**config.mk**
```make
export PLATFORM = ihp-sg13g2
export DESIGN_NAME = instr_fetch_unit
export DESIGN_NICKNAME = d
export VERILOG_FILES = /design/src/rtl/instr_fetch_unit.sv
export SDC_FILE = /design/constraint.sdc
export NUM_CORES = 1
export LEC_CHECK = 0
export BUFFER_PORTS_ARGS = -buffer_cell sg13g2_buf_4
export CAP_MARGIN = 20
export CORE_ASPECT_RATIO = 0.7
export CORE_MARGIN = 20
export CORE_UTILIZATION = 38
export DETAILED_ROUTE_END_ITERATION = 6
export SYNTH_ARGS = -nofsm -noshare
export SYNTH_HDL_FRONTEND = slang
export SYNTH_SLANG_ARGS = --single-unit
export TNS_END_PERCENT = 10
```
**constraint.sdc**
```tcl
create_clock -name clk -period 1.35 [get_ports clk]
set_input_delay 0.27 -clock clk [delete_from_list [all_inputs] [get_ports clk]]
set_output_delay 0.27 -clock clk [all_outputs]
set_load 0.01 [all_outputs]
```
**src/rtl/instr_fetch_unit.sv**
```systemverilog
// instr_fetch_unit: instruction fetch stage with prefetch queue.
//
// The unit generates sequential fetch PCs and issues them to instruction memory
// over a valid/ready handshake. It buffers in-order responses, tagged with their
// PCs, in a small prefetch queue. The queue head goes to decode over a second
// valid/ready handshake. A redirect flushes the queue, restarts fetch at the
// target, and marks every request still in flight as stale so that its response
// is dropped.
//
// Optional feature: when the macro IFU_PERF_CNT_EN is defined, the unit adds
// three 32-bit performance counters: perf_fetched, perf_redirects and perf_stall.
//
// Ports:
//   clk             in   clock, rising edge
//   rst             in   synchronous active-high reset
//   imem_req_valid  out  fetch request valid
//   imem_req_ready  in   memory accepts the request
//   imem_req_addr   out  word-aligned fetch address
//   imem_rsp_valid  in   in-order response valid (at most one per cycle)
//   imem_rsp_data   in   fetched instruction word
//   redirect_valid  in   branch/jump redirect
//   redirect_pc     in   redirect target (bits [1:0] ignored)
//   instr_valid     out  queue head valid
//   instr_ready     in   downstream accepts the head
//   instr           out  head instruction
//   instr_pc        out  PC of the head instruction
//   perf_*          out  performance counters (IFU_PERF_CNT_EN only)
//
// QDEPTH must be a power of 2 and at least 2.

module instr_fetch_unit #(
   parameter int unsigned     XLEN     = 32,
   parameter logic [XLEN-1:0] RESET_PC = 32'h0000_0000,
   parameter int unsigned     QDEPTH   = 4
) (
   input  logic            clk,
   input  logic            rst,
   output logic            imem_req_valid,
   input  logic            imem_req_ready,
   output logic [XLEN-1:0] imem_req_addr,
   input  logic            imem_rsp_valid,
   input  logic [XLEN-1:0] imem_rsp_data,
   input  logic            redirect_valid,
   input  logic [XLEN-1:0] redirect_pc,
   output logic            instr_valid,
   input  logic            instr_ready,
   output logic [XLEN-1:0] instr,
   output logic [XLEN-1:0] instr_pc
`ifdef IFU_PERF_CNT_EN
   ,
   output logic [31:0]     perf_fetched,
   output logic [31:0]     perf_redirects,
   output logic [31:0]     perf_stall
`endif
);

   localparam int unsigned AW = $clog2(QDEPTH);
   localparam int unsigned CW = AW + 1;

   logic [XLEN-1:0] q_data [QDEPTH];
   logic [XLEN-1:0] q_pc   [QDEPTH];

   logic [CW-1:0]   wptr_q, rptr_q;
   logic [CW-1:0]   outstanding_q, outstanding_d;
   logic [CW-1:0]   discard_q, discard_d;
   logic [XLEN-1:0] fetch_pc_q;
   // PC of the next response that will be kept; only advances on a push.
   logic [XLEN-1:0] rsp_pc_q;

   logic [CW-1:0]   occupancy;
   logic [CW:0]     credit_used;
   logic            req_hs, rsp_take, rsp_drop, push, pop;
   logic [XLEN-1:0] redirect_target;

   // The low two bits of the redirect target are not used.
   logic unused_redirect_lsb;
   assign unused_redirect_lsb = ^redirect_pc[1:0];

   assign redirect_target = {redirect_pc[XLEN-1:2], 2'b00};

   always_comb begin
      occupancy   = wptr_q - rptr_q;
      // Queue slots are reserved for every in-flight request, so a push never overflows.
      credit_used = {1'b0, outstanding_q} + {1'b0, occupancy};

      imem_req_valid = !rst && !redirect_valid && (credit_used < (CW+1)'(QDEPTH));
      imem_req_addr  = fetch_pc_q;
      req_hs         = imem_req_valid && imem_req_ready;

      // Responses with nothing outstanding are spurious and are ignored entirely.
      rsp_take = imem_rsp_valid && (outstanding_q != '0);
      rsp_drop = rsp_take && (redirect_valid || (discard_q != '0));
      push     = rsp_take && !rsp_drop;

      instr_valid = (occupancy != '0);
      pop         = instr_valid && instr_ready;
      instr       = instr_valid ? q_data[rptr_q[AW-1:0]] : '0;
      instr_pc    = instr_valid ? q_pc[rptr_q[AW-1:0]]   : '0;

      outstanding_d = outstanding_q + CW'(req_hs) - CW'(rsp_take);

      // On a redirect, every request still in flight after this cycle is stale.
      if (redirect_valid) begin
         discard_d = outstanding_d;
      end else if (rsp_take && (discard_q != '0)) begin
         discard_d = discard_q - CW'(1);
      end else begin
         discard_d = discard_q;
      end
   end

   always_ff @(posedge clk) begin
      if (rst) begin
         fetch_pc_q    <= RESET_PC;
         rsp_pc_q      <= RESET_PC;
         wptr_q        <= '0;
         rptr_q        <= '0;
         outstanding_q <= '0;
         discard_q     <= '0;
      end else begin
         outstanding_q <= outstanding_d;
         discard_q     <= discard_d;
         if (redirect_valid) begin
            fetch_pc_q <= redirect_target;
            rsp_pc_q   <= redirect_target;
            wptr_q     <= '0;
            rptr_q     <= '0;
         end else begin
            if (req_hs) begin
               fetch_pc_q <= fetch_pc_q + XLEN'(4);
            end
            if (push) begin
               wptr_q   <= wptr_q + CW'(1);
               rsp_pc_q <= rsp_pc_q + XLEN'(4);
            end
            if (pop) begin
               rptr_q <= rptr_q + CW'(1);
            end
         end
      end
   end

   // Queue storage needs no reset; the pointers define which entries are live.
   always_ff @(posedge clk) begin
      if (push && !rst) begin
         q_data[wptr_q[AW-1:0]] <= imem_rsp_data;
         q_pc[wptr_q[AW-1:0]]   <= rsp_pc_q;
      end
   end

`ifdef IFU_PERF_CNT_EN
   logic [31:0] perf_fetched_q, perf_redirects_q, perf_stall_q;

   always_ff @(posedge clk) begin
      if (rst) begin
         perf_fetched_q   <= '0;
         perf_redirects_q <= '0;
         perf_stall_q     <= '0;
      end else begin
         if (pop) begin
            perf_fetched_q <= perf_fetched_q + 32'd1;
         end
         if (redirect_valid) begin
            perf_redirects_q <= perf_redirects_q + 32'd1;
         end
         if (!instr_valid) begin
            perf_stall_q <= perf_stall_q + 32'd1;
         end
      end
   end

   assign perf_fetched   = perf_fetched_q;
   assign perf_redirects = perf_redirects_q;
   assign perf_stall     = perf_stall_q;
`endif

endmodule

```
==> flow_metrics.tcl, run 1 <==
set metrics [dict create \
    outcome "finished with violations" \
    violations "negative setup slack" \
    antenna_found_initial 0 \
    yosys-top-cells-area "dfrbpq_1, mux2_1, mux4_1" \
    path_cells "xnor2_1 -> buf_2 -> nand4_1 -> buf_2 -> buf_8 -> buf_4 -> buf_1 -> and2_1 -> buf_4" \
    slowest_stage "dfrbpq_2" \
    vias_per_cell 5.622 \
    switching_share 0.1572 \
    fp-row-count 60 \
    start_util 0.3853 \
    root_buffer "buf_16" \
    die_area_um2 99190 \
    yosysSeqAreaShare 0.5514 \
    cts_buffer_depth 3 \
    synth_top_area_frac 0.5514 \
    h-tree-depth 3 \
    grt_max_degree 9 \
    crit_path_start_kind "flip-flop" \
    grt_setup_unrepaired "true" \
    grt-ovfl-total 0 \
    switching_power_mw 3.933 \
    insertion_delay_ns 0.28 \
    intPower_mw 21.09 \
    drt_first_pass_iters 4 \
    wl_per_cell_um 28.88 \
    nNetsFinal 1984 \
    total_power_mw 25.03 \
    pwr-share-clk 0.368 \
    fmax_mhz 604.2 \
    vias 10790 \
    tightest_slew_ns 0.2732 \
    grt_pass1_wl_mm 85.74 \
    grt_pass1_vias 11980 \
    synth.distinct_cells 38 \
    finalMaxSlewViolations 0 \
    cts_sinks 322 \
    dr.first_iter.drc_count 432 \
    drv_fanout 0 \
    cp_max_fo 8 \
    max-slew-margin-rel 0.8910 \
    synth_area_per_cell_um2 22.91 \
    combPwrFrac 0.069 \
    final_common_cell "tiehi" \
    synth_seq_cells 322 \
    critical_path_required_ns 1.08 \
    pin_count 168 \
    crit_path_max_incr_delay_ns 0.18 \
    peakVddDrop_mv 14.57 \
    maxCapViolations 0 \
    drc_errors 0 \
    wirelength_mm 55.45 \
    hold_path.class "input port to flip-flop" \
    ys.warnings.count 1 \
    mostFrequentLayoutCells "tiehi, dfrbpq_1, mux2_1" \
    cts_tree "done" \
    dp_cells 1854 \
    layout_setup_ws_ns -0.3051 \
    cts_inserted_buffers 50 \
    crit_type "flip-flop to output pin" \
    seqPwrFrac 0.563 \
    period_share 1.226 \
    cts.clk_slew.worst_paths_ns 0.02 \
    yosys.area.top_type "dfrbpq_1" \
    areaGrowthSynthToFinish_pct 32.09 \
    grt_use_total 0.07302 \
    fp.dieW_um 368.0 \
    drive_gt1_frac 0.1885 \
    place_congestion 0.5172 \
    ant_nets 0 \
    netlist_instances 1249 \
    n_antenna_cell 0 \
    final_cells 1920 \
    leakage_nw 2574 \
    setup_violations 100 \
    hold_viol_final 0 \
    cp-end-kind "output pin" \
    p_per_area_nw_per_um2 662.3 \
    netlist_area_um2 28610 \
    critPathArrivalTime_ns 1.39 \
    post-dp-hpwl_mm 43.61 \
    core-area_um2 74250 \
    skew_ns 0.009068 \
    die_y_um 269.6 \
    port_buffers 161 \
    layout_min_cycle_time_ns 1.655 \
    tap_cells 0 \
    nFillCells 3961 \
]
## worst paths after layout
| path | from | end | slack (ns) | depth (start not counted) |
|---|---|---|---|---|
| setup / recovery | wptr_q[1] | instr_pc[23] | -0.31 | 9 |
| hold / removal | redirect_pc[7] | rsp_pc_q[7] | 0.18 | 3 |
| setup reg to reg | wptr_q[1] | imem_req_addr[11] | -0.20 | 11 |
| hold reg to reg | q_pc[0][31] | q_pc[0][31] | 0.31 | 1 |
## layer usage
layer / vias to the layer above / global-route usage / wire length, um
Metal3: 137 / 0.1222 / 25110
Metal2: 4836 / 0.1753 / 29410
Metal5: - / 0 / 0
Metal4: 0 / 0 / 936
Metal1: 5821 / - / -
## registers in the layout, indices dropped and copies added (netlist names), named ones only
name,flops
imem_req_addr,30
wptr_q,3
q_pc,120
rptr_q,3
outstanding_q,3
discard_q,3
rsp_pc_q,30
q_data,128
## kinds of logic (layout without fill, tap and decap cells)
logic type,after synthesis,count (layout),share of synthesized area
compound gates,134,134,0.04558
xor+xnor,46,46,0.02334
buf+inv,142,489,0.04344
flops,322,322,0.5514
mux,314,314,0.2424
other cells,2,326,0.0005074
simple gates,289,289,0.09336
## through the flow
stage	setup WS [ns]	TNS (ns)	utilization	cell area, um2	hold WS (ns)
after CTS	-0.3271	-22.90	0.5067	37620	0.1447
after global placement	-0.2176	-48.24	0.4690	34820	0.3078
after floorplan	-0.02462	-0.1993	-	31030	0.2986
after detailed placement	-0.2258	-46.14	0.4690	34820	0.3092
after global routing	-0.4301	-35.75	0.5090	37790	0.1403
final	-0.3051	-21.05	0.5090	37790	0.1799
## final cells by class
cell class                 count  area, um2  area share
clock buffer                  58       2631     0.06962
sequential                   322      15780      0.4177
timing repair buffer         418       5238      0.1386
tie                          326       2366     0.06261
inverter                      13      74.39    0.001969
multi-input combinational    783      11700      0.3095
## power groups by stage
| stage | Clock [mW] | Sequential [mW] | Combinational, mW |
|---|---|---|---|
| final | 9.22 | 14.1 | 1.72 |
| after global routing | 9.66 | 14.1 | 1.90 |
| after CTS | 9.32 | 14.1 | 1.73 |
| after detailed placement | 0 | 14.2 | 1.71 |
| after global placement | 0 | 14.2 | 1.69 |
| after floorplan | 0 | 14.1 | 1.19 |
## Yosys cell counts, drive strengths merged
master,instances
and3,8
a21o,9
nor2,41
nand3,23
a21oi,66
and2,75
nand2,40
a221oi,5
xor2,30
nand4,30
nor4,12
xnor2,16
nor2b,11
or2,3
o21ai,41
tielo,1
or4,3
mux4,62
nand3b,4
nand2b,10
inv,13
dfrbpq,322
mux2,252
and4,5
tiehi,1
nor3,22
a22oi,13
buf,129
or3,2
## critical path, delay by kind of cell, from the launching register on
kind / cells / cell delay, ns
AND/OR/NAND/NOR: 2 / 0.20
flip-flops: 1 / 0.18
buffers and inverters: 6 / 0.62
XOR/XNOR: 1 / 0.12
## timing repair
action,CTS,global route
pin swaps,12,17
endpoints found under the setup margin,346,259
resized for setup,23,26
hold endpoints to repair,0,0
setup buffers,7,1
hold buffers,0,0
(Power assumes the default switching activity.)
==> run 2, diff against run 1 <==
- CORE_UTILIZATION: 38 -> 53
- MAX_ROUTING_LAYER: unset -> Metal4
- PLACE_DENSITY: unset -> 0.78
==> run 2 against run 1 <==
Against the previous run:
- the flow still finishes with violations (negative setup slack)
- first-iteration DRC count rose by 14%
- largest power group unchanged
- flip-flop and latch count unchanged
- sequential share of layout area about the same
- maximum frequency up 2.7%
- cell count decreased by 0.73%
- clock skew shrank 0.0039 ns
- highest routed layer unchanged
- register-to-register slack about the same
- global-route usage increased by 5.9 points
- total power is essentially flat
==> flow_metrics.tcl, run 2 (synthesis results as in run 1) <==
set metrics [dict create \
    root_buffer "buf_16" \
    nNetsFinal 1970 \
    fmax_mhz 620.8 \
    areaGrowthSynthToFinish_pct 32.13 \
    hold_start "redirect_pc[21]" \
    place_congestion 0.7119 \
    maxCapViolations 0 \
    drv_fanout 0 \
    drc_errors 0 \
    layout_setup_ws_ns -0.2610 \
    fp-row-count 50 \
    slowest_stage "dfrbpq_2" \
    whs_ns 0.2014 \
    reg2reg_from "wptr_q[1]" \
    drt_first_pass_iters 4 \
    n_antenna_cell 0 \
    finalMaxSlewViolations 0 \
    dr.first_iter.drc_count 491 \
    largest_reg_flops 128 \
    crit_path_start_kind "flip-flop" \
    crit_start "wptr_q[1]" \
    critical_path_required_ns 1.08 \
    period_share 1.193 \
    cts_inserted_buffers 50 \
    outcome "finished with violations" \
    dp_cells 1835 \
    grt-ovfl-total 0 \
    dp_slack_ns -0.2495 \
    timing.setup.tns_ns -17.32 \
    start_util 0.5456 \
    ant_nets 0 \
    final_common_cell "tiehi" \
    h-tree-depth 3 \
    cp-end-kind "output pin" \
    drt-metal2-wl_mm 28.58 \
    layout_min_cycle_time_ns 1.611 \
    cts_tree "done" \
    grt_max_degree 9 \
    vias_per_cell 5.686 \
    hold_viol_final 0 \
    insertion_delay_ns 0.27 \
    critPathArrivalTime_ns 1.34 \
    ctsHoldBuffers 0 \
    cts_sinks 322 \
    tap_cells 0 \
    rrSetupSlack_ns -0.20 \
    grt_setup_unrepaired "true" \
    grt_pass1_wl_mm 84.86 \
    die_y_um 234.4 \
    pin_count 168 \
    cts_buffer_depth 3 \
    crit_path_max_incr_delay_ns 0.19 \
    vias 10840 \
    hold_path.class "input port to flip-flop" \
    skew_ns 0.005154 \
    crit_type "flip-flop to output pin" \
    max-slew-margin-rel 0.8722 \
    grt_use_total 0.1322 \
    wl_per_cell_um 29.01 \
    mostFrequentLayoutCells "tiehi, dfrbpq_1, mux2_1" \
    leakage_nw 1249 \
    final_cells 1906 \
    post-dp-hpwl_mm 42.84 \
    antenna_found_initial 0 \
    cp_max_fo 5 \
    port_buffers 161 \
    drive_gt1_frac 0.1905 \
    die_area_um2 74460 \
    grt_pass1_vias 11870 \
    wl_metal4_um 855 \
    p_per_area_nw_per_um2 662.0 \
    violations "negative setup slack" \
    cts.clk_slew.worst_paths_ns 0.03 \
    route.metal3.wl_mm 25.86 \
    path_cells "xnor2_1 -> buf_2 -> a21o_1 -> nand4_1 -> buf_2 -> buf_8 -> nor2_2 -> buf_8" \
    fp.dieW_um 317.7 \
    peakVddDrop_mv 16.76 \
    tightest_slew_ns 0.3204 \
    core-area_um2 52440 \
    setup_violations 101 \
    wirelength_mm 55.29 \
]
## run 2: cell types whose count changed in the layout (fill, tap and decap cells not counted), sizes merged
| cell | before | now |
|---|---|---|
| buf | 476 | 462 |
## run 2: repair_timing
item,in CTS,in global routing
endpoints found under the setup margin,192,297
setup buffers,10,3
gates resized for setup,30,21
endpoints found under the hold margin,0,0
pin swaps,32,5
## run 2: routing by layer
| layer | vias up | track usage | share of wire |
|---|---|---|---|
| Metal5 | - | - | 0 |
| Metal2 | 4892 | 0.2247 | 0.52 |
| Metal4 | 0 | 0.0002892 | 0.015 |
| Metal3 | 169 | 0.1628 | 0.47 |
| Metal1 | 5776 | - | - |
## run 2: critical path: cells and delay by family, from the launching register on
kind,cells,cell delay (ns)
AND/OR/NAND/NOR,2,0.22
flip-flops,1,0.19
buffers and inverters,4,0.42
XOR/XNOR,1,0.12
AO/OA/AOI/OAI,1,0.12
## run 2: through the flow
step / area [um2] / util / power, mW
after detailed placement: 34770 / 0.6630 / 15.90
after global placement: 34770 / 0.6630 / 15.82
after floorplan: 31030 / - / 15.29
after CTS: 37670 / 0.7184 / 25.06
after global routing: 37800 / 0.7209 / 25.64
final: 37800 / 0.7209 / 25.02
## run 2: layout make-up
| class | count | area [um2] |
|---|---|---|
| tie | 326 | 2366 |
| fill | 2069 | 14630 |
| sequential | 322 | 15780 |
| multi-input combinational | 783 | 11670 |
| clock buffer | 58 | 2631 |
| timing repair buffer | 404 | 5276 |
| inverter | 13 | 74.39 |
## run 2: power breakdown
part / internal (mW) / switching [mW] / total [mW]
clock network: 6.24 / 2.94 / 9.18
registers: 13.8 / 0.267 / 14.1
logic: 1.03 / 0.710 / 1.74
## run 2: worst paths after layout
path,cells after the start,endpoint
worst min register to register,1,q_data[0][29]
worst min-delay path,3,rsp_pc_q[21]
worst max register to register,11,imem_req_addr[8]
worst max-delay path,8,imem_req_valid
==> run 3, diff against run 2 <==
- ABC_CLOCK_PERIOD_IN_PS: unset -> 1800
- CAP_MARGIN: 20 -> 10
- CORE_UTILIZATION: 53 -> 59
- PLACE_DENSITY: 0.78 -> 0.82
- clock period: 1.35 -> 1.8 ns (I/O delays scaled with it)
==> run 3 against run 2 <==
Against the previous run:
- the run now ends clean
- worst setup slack improved by 0.35 ns
- wire length fell by 2.8%
- register-to-register slack improved by 0.30 ns
==> flow_metrics.tcl, run 3 (synthesis results as in run 1) <==
set metrics [dict create \
    path_delay_family "buffers and inverters" \
    finalMaxSlewViolations 0 \
    crit_path_max_incr_delay_ns 0.22 \
    maxCapViolations 0 \
    core-area_um2 47640 \
    skew_ns 0.01180 \
    cts_sinks 322 \
    insertion_delay_ns 0.32 \
    cts_tree "done" \
    place_congestion 0.6744 \
    fp.dieW_um 303.2 \
    critPathArrivalTime_ns 1.35 \
    layout_min_cycle_time_ns 1.711 \
    root_buffer "buf_8" \
    final_common_cell "tiehi" \
    hold_viol_final 0 \
    final_cells 1826 \
    ant_nets 0 \
    cp-end-kind "output pin" \
    drv_fanout 0 \
    setup_violations 0 \
    grt_pass1_vias 11660 \
    peakVddDrop_mv 9.852 \
    grt_max_degree 9 \
    cts_inserted_buffers 50 \
    crit_path_start_kind "flip-flop" \
    drive_gt1_frac 0.1654 \
    grt_setup_unrepaired "true" \
    dr.first_iter.drc_count 408 \
    critical_path_required_ns 1.44 \
    grt_use_total 0.1423 \
    grt_pass1_wl_mm 83.64 \
    die_y_um 224.2 \
    max-slew-margin-rel 0.8491 \
    crit_type "flip-flop to output pin" \
    areaGrowthSynthToFinish_pct 26.60 \
    hold_path.class "input port to flip-flop" \
    wl_metal4_um 823 \
    mostFrequentLayoutCells "tiehi, dfrbpq_1, mux2_1" \
    tightest_slew_ns 0.3783 \
    port_buffers 161 \
    h-tree-depth 3 \
    drt_first_pass_iters 4 \
    cp_num_buf_inv 2 \
    leakage_nw 1012 \
    outcome "completed" \
    vias_per_cell 5.829 \
    nFillCells 1788 \
    die_area_um2 67990 \
    placed_area_um2 33560 \
    vias 10640 \
    wl_per_cell_um 29.42 \
    slowest_stage "dfrbpq_1" \
    cts.clk_slew.worst_paths_ns 0.03 \
    drt-metal2-wl_mm 27.98 \
    post-dp-hpwl_mm 41.02 \
    n_antenna_cell 0 \
    grt-ovfl-total 0 \
    path_cells "xnor2_1 -> buf_1 -> nand2_1 -> mux2_2 -> nor2_2 -> buf_4" \
    stdcell_area_um2 36220 \
    pin_count 168 \
    antenna_found_initial 0 \
    p_per_area_nw_per_um2 504.3 \
    tap_cells 0 \
    start_util 0.6005 \
    wirelength_mm 53.72 \
    dp_cells 1759 \
    fmax_mhz 584.5 \
    route.metal3.wl_mm 24.92 \
    drc_errors 0 \
    largest_reg_flops 128 \
    period_share 0.9505 \
    cp_max_fo 7 \
    nNetsFinal 1890 \
    fp-row-count 48 \
    cts_buffer_depth 3 \
]
==> run 3: changes by cell type in the layout (fill, tap and decap cells not counted), moves of 3 or more <==
| cell | delta |
|---|---|
| buf_16 | -15 |
| a21oi_2 | -4 |
| nor2_1 | +5 |
| buf_1 | -36 |
| buf_8 | -15 |
| buf_4 | -16 |
| a21oi_1 | +4 |
| and2_1 | +3 |
| nor2_2 | -5 |
| and2_2 | -3 |
==> run 3: layer usage <==
metal	vias up	part of all wire	track usage
Metal5	-	0	-
Metal4	0	0.015	0
Metal3	170	0.46	0.1727
Metal2	4854	0.52	0.2458
Metal1	5619	-	-
==> run 3: final cells by class <==
class / count / area, um2 / area share
multi-input combinational: 783 / 11600 / 0.3203
timing repair buffer: 324 / 3963 / 0.1094
tie: 326 / 2366 / 0.06532
sequential: 322 / 15780 / 0.4357
inverter: 13 / 72.58 / 0.002004
clock buffer: 58 / 2435 / 0.06723
==> run 3: path summary, 6_finish.rpt <==
kind	from	to	slack, ns	cells after the start
max	wptr_q[2]	imem_req_valid	0.09	6
min	rst	imem_req_addr[30]	0.21	2
max reg2reg	rsp_pc_q[10]	rsp_pc_q[30]	0.10	7
min reg2reg	q_data[0][19]	q_data[0][19]	0.31	1
==> run 3: through the flow <==
stage	setup TNS [ns]	power [mW]	hold slack [ns]	utilization	setup slack, ns
floorplan	0	11.46	0.2986	-	0.2824
global placement	0	11.82	0.3081	0.7046	0.1051
detailed placement	0	11.88	0.3095	0.7046	0.04922
CTS	-0.005784	18.28	0.1865	0.7576	-0.003582
global route	-0.3135	18.69	0.1815	0.7603	-0.03817
finish	0	18.26	0.2108	0.7603	0.08910
==> run 3: what timing repair did <==
| item | 4_1_cts | 5_1_grt |
|---|---|---|
| pin swaps | 4 | 2 |
| setup buffers | 5 | 4 |
| hold buffers | 0 | 0 |
| endpoints found under the setup margin | 57 | 62 |
| gates resized for setup | 16 | 17 |
| hold endpoints to repair | 0 | 0 |
==> run 3: worst reg2reg max path, stage delays in order (launching register included) <==
cell and delay, ns:
dfrbpq_1 0.18, and2_1 0.13, nand4_1 0.31, nor4_2 0.41, buf_8 0.18, nand4_1 0.13
xor2_1 0.13, a21oi_1 0.09
==> run 3: where the power goes <==
group	switching, mW	internal (mW)
logic	0.500	0.730
clock network	2.13	4.30
registers	0.226	10.4
